**config.mk**
```make
export PLATFORM = ihp-sg13g2
export DESIGN_NAME = score_packer_flat
export DESIGN_NICKNAME = d
export VERILOG_FILES = /design/src/rtl/score_packer_pkg.sv /design/src/rtl/score_packer_if.sv /design/src/rtl/score_packer.sv /design/src/flat_wrapper.sv
export SDC_FILE = /design/constraint.sdc
export NUM_CORES = 1
export LEC_CHECK = 0
export BUFFER_PORTS_ARGS = -buffer_cell sg13g2_buf_1
export CAP_MARGIN = 25
export CORE_MARGIN = 18
export CORE_UTILIZATION = 59
export DETAILED_ROUTE_END_ITERATION = 10
export HOLD_SLACK_MARGIN = 0.03
export PLACE_DENSITY = 0.95
export SYNTH_ARGS = -nofsm -noshare
export SYNTH_HDL_FRONTEND = slang
export SYNTH_SLANG_ARGS = --single-unit
export TNS_END_PERCENT = 50
```
**constraint.sdc**
```tcl
create_clock -name clk -period 2.4 [get_ports clk]
set_input_delay 0 -clock clk [delete_from_list [all_inputs] [get_ports clk]]
set_output_delay 0 -clock clk [all_outputs]
set_load 0.01 [all_outputs]
```
**src/rtl/score_packer_pkg.sv**
```systemverilog
// Constants and state encoding shared by score_packer and the downstream argmax stage.
// The index width bounds DATA_NUM to 256 lanes.
package score_packer_pkg;

   localparam int DEF_DATA_WIDTH = 8;
   localparam int DEF_DATA_NUM   = 16;
   localparam int IDX_W          = 8;

   typedef enum logic {
      FILL = 1'b0,
      HOLD = 1'b1
   } pack_state_e;

   // fill_count must be able to report DATA_NUM itself, which needs one extra bit at 256
   function automatic int fill_w(input int n);
      return (n >= (1 << IDX_W)) ? IDX_W + 1 : IDX_W;
   endfunction

endpackage

```
**src/rtl/score_packer_if.sv**
```systemverilog
// Beat-in / frame-out bundle between the score source, score_packer and the argmax consumer.
// Both sides use valid/ready: a transfer happens on a rising clk edge where valid and ready are
// both high; valid, once raised, holds its payload until that edge, and ready never depends on valid.
interface score_packer_if #(
   parameter int DATA_WIDTH = score_packer_pkg::DEF_DATA_WIDTH,
   parameter int DATA_NUM   = score_packer_pkg::DEF_DATA_NUM
);
   import score_packer_pkg::*;

   localparam int CNT_W = fill_w(DATA_NUM);

   logic [DATA_WIDTH-1:0]          in_data;
   logic                           in_valid;
   logic                           in_last;
   logic                           in_ready;
   logic [DATA_WIDTH*DATA_NUM-1:0] data_out;
   logic                           out_valid;
   logic                           out_ready;
   logic [CNT_W-1:0]               fill_count;
   logic                           frame_err;

   modport slave (
      input  in_data, in_valid, in_last, out_ready,
      output in_ready, data_out, out_valid, fill_count, frame_err
   );

   modport master (
      output in_data, in_valid, in_last, out_ready,
      input  in_ready, data_out, out_valid, fill_count, frame_err
   );

endinterface

```
**src/rtl/score_packer.sv**
```systemverilog
// Packs serial score beats into one wide frame, lane 0 first, and holds it until the consumer takes it.
// Short frames and frames missing in_last are still delivered, flagged by a one-cycle frame_err.
module score_packer #(
   parameter int DATA_WIDTH = score_packer_pkg::DEF_DATA_WIDTH,
   parameter int DATA_NUM   = score_packer_pkg::DEF_DATA_NUM
) (
   input  logic                              clk,
   input  logic                              rst,
   score_packer_if.slave                     bus,
   output score_packer_pkg::pack_state_e     state_dbg
);
   import score_packer_pkg::*;

   localparam int FW    = DATA_WIDTH * DATA_NUM;
   localparam int CNT_W = fill_w(DATA_NUM);
   localparam int OFS_W = $clog2(FW);
   localparam logic [CNT_W-1:0] LAST_LANE = CNT_W'(DATA_NUM - 1);

   pack_state_e       state_q, state_d;
   logic [FW-1:0]     data_q, data_d;
   logic [CNT_W-1:0]  cnt_q, cnt_d;
   logic              err_q, err_d;
   logic              beat;
   logic              full_lane;
   logic [OFS_W-1:0]  wr_ofs;

   // Ready/valid come from the state register only; rst forces both low while it is held
   assign bus.in_ready   = (state_q == FILL) && !rst;
   assign bus.out_valid  = (state_q == HOLD) && !rst;
   assign bus.data_out   = data_q;
   assign bus.fill_count = cnt_q;
   assign bus.frame_err  = err_q;
   assign state_dbg      = state_q;

   assign beat      = bus.in_ready && bus.in_valid;
   assign full_lane = (cnt_q == LAST_LANE);
   assign wr_ofs    = OFS_W'(cnt_q) * OFS_W'(DATA_WIDTH);

   always_comb begin
      state_d = state_q;
      data_d  = data_q;
      cnt_d   = cnt_q;
      err_d   = 1'b0;
      case (state_q)
         FILL: begin
            if (beat) begin
               data_d[wr_ofs +: DATA_WIDTH] = bus.in_data;
               cnt_d = cnt_q + CNT_W'(1);
               // The frame closes on in_last or on the final lane; only both together is well-formed
               if (full_lane || bus.in_last) begin
                  state_d = HOLD;
                  err_d   = !(full_lane && bus.in_last);
               end
            end
         end
         HOLD: begin
            if (bus.out_ready) begin
               state_d = FILL;
               data_d  = '0;
               cnt_d   = '0;
            end
         end
         default: state_d = FILL;
      endcase
   end

   always_ff @(posedge clk) begin
      if (rst) begin
         state_q <= FILL;
         data_q  <= '0;
         cnt_q   <= '0;
         err_q   <= 1'b0;
      end else begin
         state_q <= state_d;
         data_q  <= data_d;
         cnt_q   <= cnt_d;
         err_q   <= err_d;
      end
   end

endmodule
```
**src/flat_wrapper.sv**
```systemverilog
// flat-port wrapper written by rule: the top's interface ports become plain ports
module score_packer_flat import score_packer_pkg::*;
#(
   parameter int DATA_WIDTH = score_packer_pkg::DEF_DATA_WIDTH,
   parameter int DATA_NUM   = score_packer_pkg::DEF_DATA_NUM
)
  (clk, rst, state_dbg, bus_in_data, bus_in_valid, bus_in_last, bus_out_ready, bus_in_ready, bus_data_out, bus_out_valid, bus_fill_count, bus_frame_err);
  score_packer_if #(.DATA_WIDTH(DATA_WIDTH), .DATA_NUM(DATA_NUM)) bus_i ();
  input  logic clk;
  input  logic rst;
  output score_packer_pkg::pack_state_e state_dbg;
  input wire logic [$bits(bus_i.in_data)-1:0] bus_in_data;
  input wire logic [$bits(bus_i.in_valid)-1:0] bus_in_valid;
  input wire logic [$bits(bus_i.in_last)-1:0] bus_in_last;
  input wire logic [$bits(bus_i.out_ready)-1:0] bus_out_ready;
  output wire logic [$bits(bus_i.in_ready)-1:0] bus_in_ready;
  output wire logic [$bits(bus_i.data_out)-1:0] bus_data_out;
  output wire logic [$bits(bus_i.out_valid)-1:0] bus_out_valid;
  output wire logic [$bits(bus_i.fill_count)-1:0] bus_fill_count;
  output wire logic [$bits(bus_i.frame_err)-1:0] bus_frame_err;
  assign bus_i.in_data = bus_in_data;
  assign bus_i.in_valid = bus_in_valid;
  assign bus_i.in_last = bus_in_last;
  assign bus_i.out_ready = bus_out_ready;
  assign bus_in_ready = bus_i.in_ready;
  assign bus_data_out = bus_i.data_out;
  assign bus_out_valid = bus_i.out_valid;
  assign bus_fill_count = bus_i.fill_count;
  assign bus_frame_err = bus_i.frame_err;
  score_packer #(.DATA_WIDTH(DATA_WIDTH), .DATA_NUM(DATA_NUM)) u_core (.clk(clk), .rst(rst), .bus(bus_i), .state_dbg(state_dbg));
endmodule
```
==> results.ini, run 1 <==
[drt]
routed_wl_mm=27.9
drc=0
routedWlPerCell_um=27.5
viasPerCell=5.80
drt_iter0_markers=481
firstDrtPassIters=5
num_vias=5874
ant_nets=0

[setup_path]
regToRegEndpoint=u_core.bus.data_out[68]
ff2ff_setup_slack_ns=0.70
start_kind=register
worst_ep_arrival_time_ns=1.94
path_max_fanout=8
rr_worst_depth=7
r2r_start=u_core.state_dbg
crit_type=reg2reg
worst_ep_required_time_ns=2.64
end_kind=register

[die]
die_h_um=179
die_w_um=179
coreArea_um2=19900
ioPinCount=153
start_util_pct=60.5
n_tap_cell=0
die_area_um2=32000
rows=37

[cells_and_area]
fillers=799
area_delta_synth_final_pct=29.3
fin_cells=1012
design_area_um2=15600
diodes=0
drive_above_1_share_pct=5.73
multiInputGateArea_um2=4490
register_area_um2=6760
final_util_pct=78.3
fin_nets=1017

[synth]
ys_ff_latch=138
yosys.cell_types.count=31
synthesis.area_um2=12100
yosys_warnings=1
syn_inst=670
yosysTopAreaCell=dfrbpq_1
synth_ff_type=dfrbpq_1
synth_common_cells=dfrbpq_1, nor2_1, a21o_1
synth_top_area_share_pct=56.0
synthTopCellsByArea=dfrbpq_1, mux2_1, a21o_1, nor2_1, nor2b_1
synth_most_common_cell=dfrbpq_1
syn_avg_cell_area_um2=18.0
yosysSeqAreaShare_pct=56.0

[placement]
port_buffers=152
gp_congestion=0.516
place_hpwl_mm=20.5
place_area_um2=13800
placedCellCount=939

[cts]
cts_sinks=138
cts_made_buffers=49
cts_setup_buffers=0
h-tree-depth=5
cts.repair.resized=0
cts_tree=done
ctsHoldBuffers=14
cts.path.max_buffers=3
clock-root-buffer=buf_8
insertion_delay_ns=0.36
cts.clk_slew.worst_paths_ns=0.03

[sta]
drv_fanout=1
finalHoldViolations=0
final.setup.tns_ns=0
slew_violations=0
finClkSkew_ns=0.00712
period_needed_ns=1.70
final.period_utilization_pct=71.0
clock.fmax_mhz=587
tightestPinTransition_ns=0.505
slew_headroom_pct=79.9
rsz0062_at_grt=false
finalSetupViolCount=0

[power_and_ir_drop]
comb_power_share_pct=3.8
power.internal_w=0.00518
p_leak_nw=378
p_clk_share_pct=45.6
irDropWorstVdd_uv=5540
power_density_nw_per_um2=397
power_frac_seq_pct=50.6
p_sw_share_pct=16.4
power_switching_w=0.00102

[worst_hold_path]
min-delay-path-class=in2reg
holdCritStartpoint=bus_in_data[3]
whs_endpoint=u_core.bus.data_out[99]
worstHoldPathCells=4

[global_routing]
grt_overflow=0
grt_antenna_before_repair=0
grt_pass1_vias=5809
grt.total_usage_pct=11.7
grt_pass1_wl_mm=41.8
grt_max_degree=17

[status]
status=finished, violations left
violations=fanout limit

[run]
maxCapViolCount=0

## through the flow
stage | power [W] | hold slack (ns) | setup slack, ns
floorplan | 0.00332 | 0.0956 | 1.23
global route | 0.00634 | 0.276 | 0.568
detailed placement | 0.00337 | 0.235 | 0.774
global placement | 0.00337 | 0.219 | 0.836
CTS | 0.00619 | 0.253 | 0.724
finish | 0.00620 | 0.272 | 0.696
## worst max-delay path: stages (launching register included)
cell and delay [ns]:
dfrbpq_1 0.24, buf_1 0.15, nor2_2 0.10, buf_1 0.18, buf_1 0.16, nand4_1 0.44, nor2_1 0.19, a21o_1 0.12
## layout by cell type, fill, tap and decap left out, drive strengths merged, types with 2 or more instances in the layout
cell / n
tiehi: 138
a21o: 56
nand4: 36
inv: 32
nor2: 97
and2: 16
a21oi: 30
nand2: 44
nand3: 22
o21ai: 34
and4: 4
nor3: 3
mux2: 41
dfrbpq: 138
and3: 2
nor4: 3
buf: 248
dlygate4sd3: 14
nor2b: 49
## flip-flops by register name, summed over array words and instances, names as in the netlist
signal                 flops
u_core.bus.data_out      128
u_core.state_dbg           1
u_core.bus.frame_err       1
u_core.bus.fill_count      8
## metal layers
| layer | track usage, % | vias up | wire (um) |
|---|---|---|---|
| Metal1 | - | 2893 | - |
| Metal2 | 30.7 | 2744 | 14800 |
| Metal3 | 16.8 | 231 | 11600 |
| Metal4 | 0.736 | 6 | 1470 |
| Metal5 | 0 | - | 24 |
## worst max-delay path by stage
stage / from / to / slack, ns / cells past startpoint
floorplan: u_core.bus.fill_count[3] / u_core.bus.data_out[0] / 1.23 / 7
global placement: u_core.bus.fill_count[1] / u_core.bus.data_out[109] / 0.84 / 7
detailed placement: u_core.state_dbg / u_core.bus.data_out[68] / 0.77 / 7
CTS: u_core.state_dbg / u_core.bus.data_out[68] / 0.72 / 7
global route: u_core.state_dbg / u_core.bus.data_out[68] / 0.57 / 7
finish: u_core.state_dbg / u_core.bus.data_out[68] / 0.70 / 7
## power by group through the flow
stage | Combinational (W) | Clock (W) | Sequential [W]
global route | 0.000258 | 0.00295 | 0.00314
detailed placement | 0.000209 | 0 | 0.00316
floorplan | 0.000160 | 0 | 0.00316
CTS | 0.000225 | 0.00283 | 0.00314
global placement | 0.000208 | 0 | 0.00316
finish | 0.000235 | 0.00282 | 0.00314
## cell families (layout without fill, tap and decap cells)
| kind of cell | after synthesis | after routing | share of synthesized area, % |
|---|---|---|---|
| compound gates | 120 | 120 | 10.9 |
| simple gates | 279 | 279 | 19.9 |
| flops | 138 | 138 | 56.0 |
| buf+inv | 89 | 294 | 6.68 |
| mux | 41 | 41 | 6.16 |
| xor+xnor | 2 | 2 | 0.241 |
| other cells | 1 | 138 | 0.0601 |
## final cells by class
type | count | share of cell area, %
clock inverter | 10 | 0.349
inverter | 22 | 0.767
timing repair buffer | 213 | 10.7
clock buffer | 49 | 9.64
multi-input combinational | 442 | 28.8
sequential | 138 | 43.3
tie | 138 | 6.42
No activity file was read; power rests on OpenSTA's default activity.
==> inputs of run 2 (changes only) <==
--- a/config.mk
+++ b/config.mk
@@ -5,13 +5,14 @@
 export SDC_FILE = /design/constraint.sdc
 export NUM_CORES = 1
 export LEC_CHECK = 0
+export ABC_AREA = 1
 export BUFFER_PORTS_ARGS = -buffer_cell sg13g2_buf_1
 export CAP_MARGIN = 25
 export CORE_MARGIN = 18
-export CORE_UTILIZATION = 59
+export CORE_UTILIZATION = 55
 export DETAILED_ROUTE_END_ITERATION = 10
 export HOLD_SLACK_MARGIN = 0.03
-export PLACE_DENSITY = 0.95
+export PLACE_DENSITY = 0.9
 export SYNTH_ARGS = -nofsm -noshare
 export SYNTH_HDL_FRONTEND = slang
 export SYNTH_SLANG_ARGS = --single-unit
==> constraint.sdc (replaced) <==
create_clock -name clk -period 1.8 [get_ports clk]
set_input_delay 0 -clock clk [delete_from_list [all_inputs] [get_ports clk]]
set_output_delay 0 -clock clk [all_outputs]
set_load 0.01 [all_outputs]
==> results.ini, run 2 <==
[sta]
final.period_utilization_pct=87.8
finClkSkew_ns=0.00614
fin_ws_ns=0.220
slew_headroom_pct=78.0
final.setup.tns_ns=0
holdWs_ns=0.224
drv_fanout=1
tightestPinTransition_ns=0.553
finalHoldViolations=0
rsz0062_at_grt=false
slew_violations=0
finalSetupViolCount=0
clock.fmax_mhz=633
period_needed_ns=1.58

[run]
maxCapViolCount=0

[cts]
cts.clk_slew.worst_paths_ns=0.03
cts.path.max_buffers=3
cts.repair.resized=0
cts_made_buffers=49
clock-root-buffer=buf_8
insertion_delay_ns=0.37
cts_tree=done
h-tree-depth=5
cts_sinks=138

[global_routing]
grt_max_degree=17
grt_pass1_wl_mm=46.4
grt_pass1_vias=6546
grt_overflow=0
use_metal3_pct=17.7
grt.total_usage_pct=11.9
grt_use_metal2_pct=31.5
grt_antenna_before_repair=0
grt_util_metal4_pct=0.105
globalRoute.busiestLayer=Metal2

[placement]
port_buffers=152
placedCellCount=1099
pre_cts_ws_ns=0.267
place_hpwl_mm=21.9
gp_congestion=0.510

[synth]
syn_avg_cell_area_um2=15.6
synthTopCellsByArea=dfrbpq_1, a21oi_1, nand2_1, nor2_1, nand3_1
yosys.cell_types.count=24
synth_common_cells=a21oi_1, nand2_1, dfrbpq_1
synth_ff_type=dfrbpq_1
yosysTopAreaCell=dfrbpq_1
synthesis.area_um2=12300
yosys_warnings=1
yosysSeqAreaShare_pct=55.1
synth_most_common_cell=a21oi_1
ys_ff_latch=138
syn_inst=788
synth_top_area_share_pct=55.1

[die]
ioPinCount=153
n_tap_cell=0
die_area_um2=34400
rows=39
coreArea_um2=21900
die_w_um=185
die_h_um=185
start_util_pct=56.0

[setup_path]
start_kind=register
worst_ep_arrival_time_ns=1.82
worst_ep_required_time_ns=2.04
rr_worst_depth=8
end_kind=register
path_max_fanout=8
crit_type=reg2reg
ff2ff_setup_slack_ns=0.22

[drt]
drc=0
routed_wl_mm=30.4
viasPerCell=5.80
ant_nets=0
num_vias=6795
drt_iter0_markers=594
firstDrtPassIters=5
routedWlPerCell_um=25.9

[power_and_ir_drop]
power_frac_seq_pct=50.0
power.internal_w=0.00698
power_density_nw_per_um2=523
p_sw_share_pct=17.5
comb_power_share_pct=5.2
p_clk_share_pct=44.8
irDropWorstVdd_uv=11800
p_leak_nw=458
power_switching_w=0.00148

[cells_and_area]
largest_reg_flops=128
diodes=0
fin_cells=1171
fin_nets=1176
final_util_pct=73.8
area_delta_synth_final_pct=31.8
final_cell_mix=buf_1, a21oi_1, nand2_1
drive_above_1_share_pct=7.60
final_common_cell=buf_1

[status]
status=finished, violations left
violations=fanout limit

[worst_hold_path]
min-delay-path-class=in2reg
worstHoldPathCells=4

-- run 2: path summary, 6_finish.rpt --
| check | start | to |
|---|---|---|
| hold reg to reg | u_core.bus.data_out[14] | u_core.bus.data_out[14] |
| hold / removal | bus_in_last | u_core.bus.frame_err |
| setup / recovery | u_core.state_dbg | u_core.bus.data_out[32] |
| setup reg to reg | u_core.state_dbg | u_core.bus.data_out[32] |
-- run 2: power groups by stage --
stage	logic [W]	clock network (W)	registers, W
after floorplan	0.000268	0	0.00427
after global placement	0.000388	0	0.00426
final	0.000437	0.00379	0.00423
after detailed placement	0.000398	0	0.00427
after CTS	0.000420	0.00381	0.00423
after global routing	0.000480	0.00397	0.00423
-- run 2: metal layers --
metal	share of wire [%]	wire length [um]	up-vias
Metal1	-	-	3368
Metal2	52	15700	3087
Metal3	43	13000	333
Metal4	5.5	1680	7
Metal5	0.066	20	-
-- run 2: metrics by stage --
stage / instance area [um2] / power [W]
floorplan: 13300 / 0.00453
global placement: 14400 / 0.00465
detailed placement: 14400 / 0.00466
CTS: 16200 / 0.00846
global route: 16200 / 0.00868
finish: 16200 / 0.00846
-- run 2: timing repair --
item,4_1_cts,5_1_grt
hold endpoints to repair,43,0
hold buffers,13,0
setup buffers,0,0
-- run 2: cell type report --
| cell class | count | area, um2 |
|---|---|---|
| clock buffers | 49 | 1500 |
| multi-input cells | 570 | 4830 |
| tie cells | 138 | 1000 |
| flip-flops and latches | 138 | 6760 |
| repair buffers | 240 | 1880 |
| clock inverters | 10 | 54.4 |
| fillers | 975 | 5760 |
| inverters | 26 | 151 |
-- run 2: worst max-delay path, cell delays in order, from the launching register on --
cell      delay (ns)
dfrbpq_1        0.28
inv_1           0.17
o21ai_1         0.19
nand2_2         0.16
nor2b_1         0.25
buf_1           0.19
inv_2           0.10
nand2_1         0.06
a21oi_1         0.06
-- run 2: kinds of logic after synthesis --
family	count (synthesis)	synth area share [%]
xor gates and xnor gates	1	0.118
other	1	0.0591
buffers and inverters	79	5.56
DFF	138	55.1
and+or+nand+nor	386	25.6
AOI/OAI and AO/OA	183	13.6
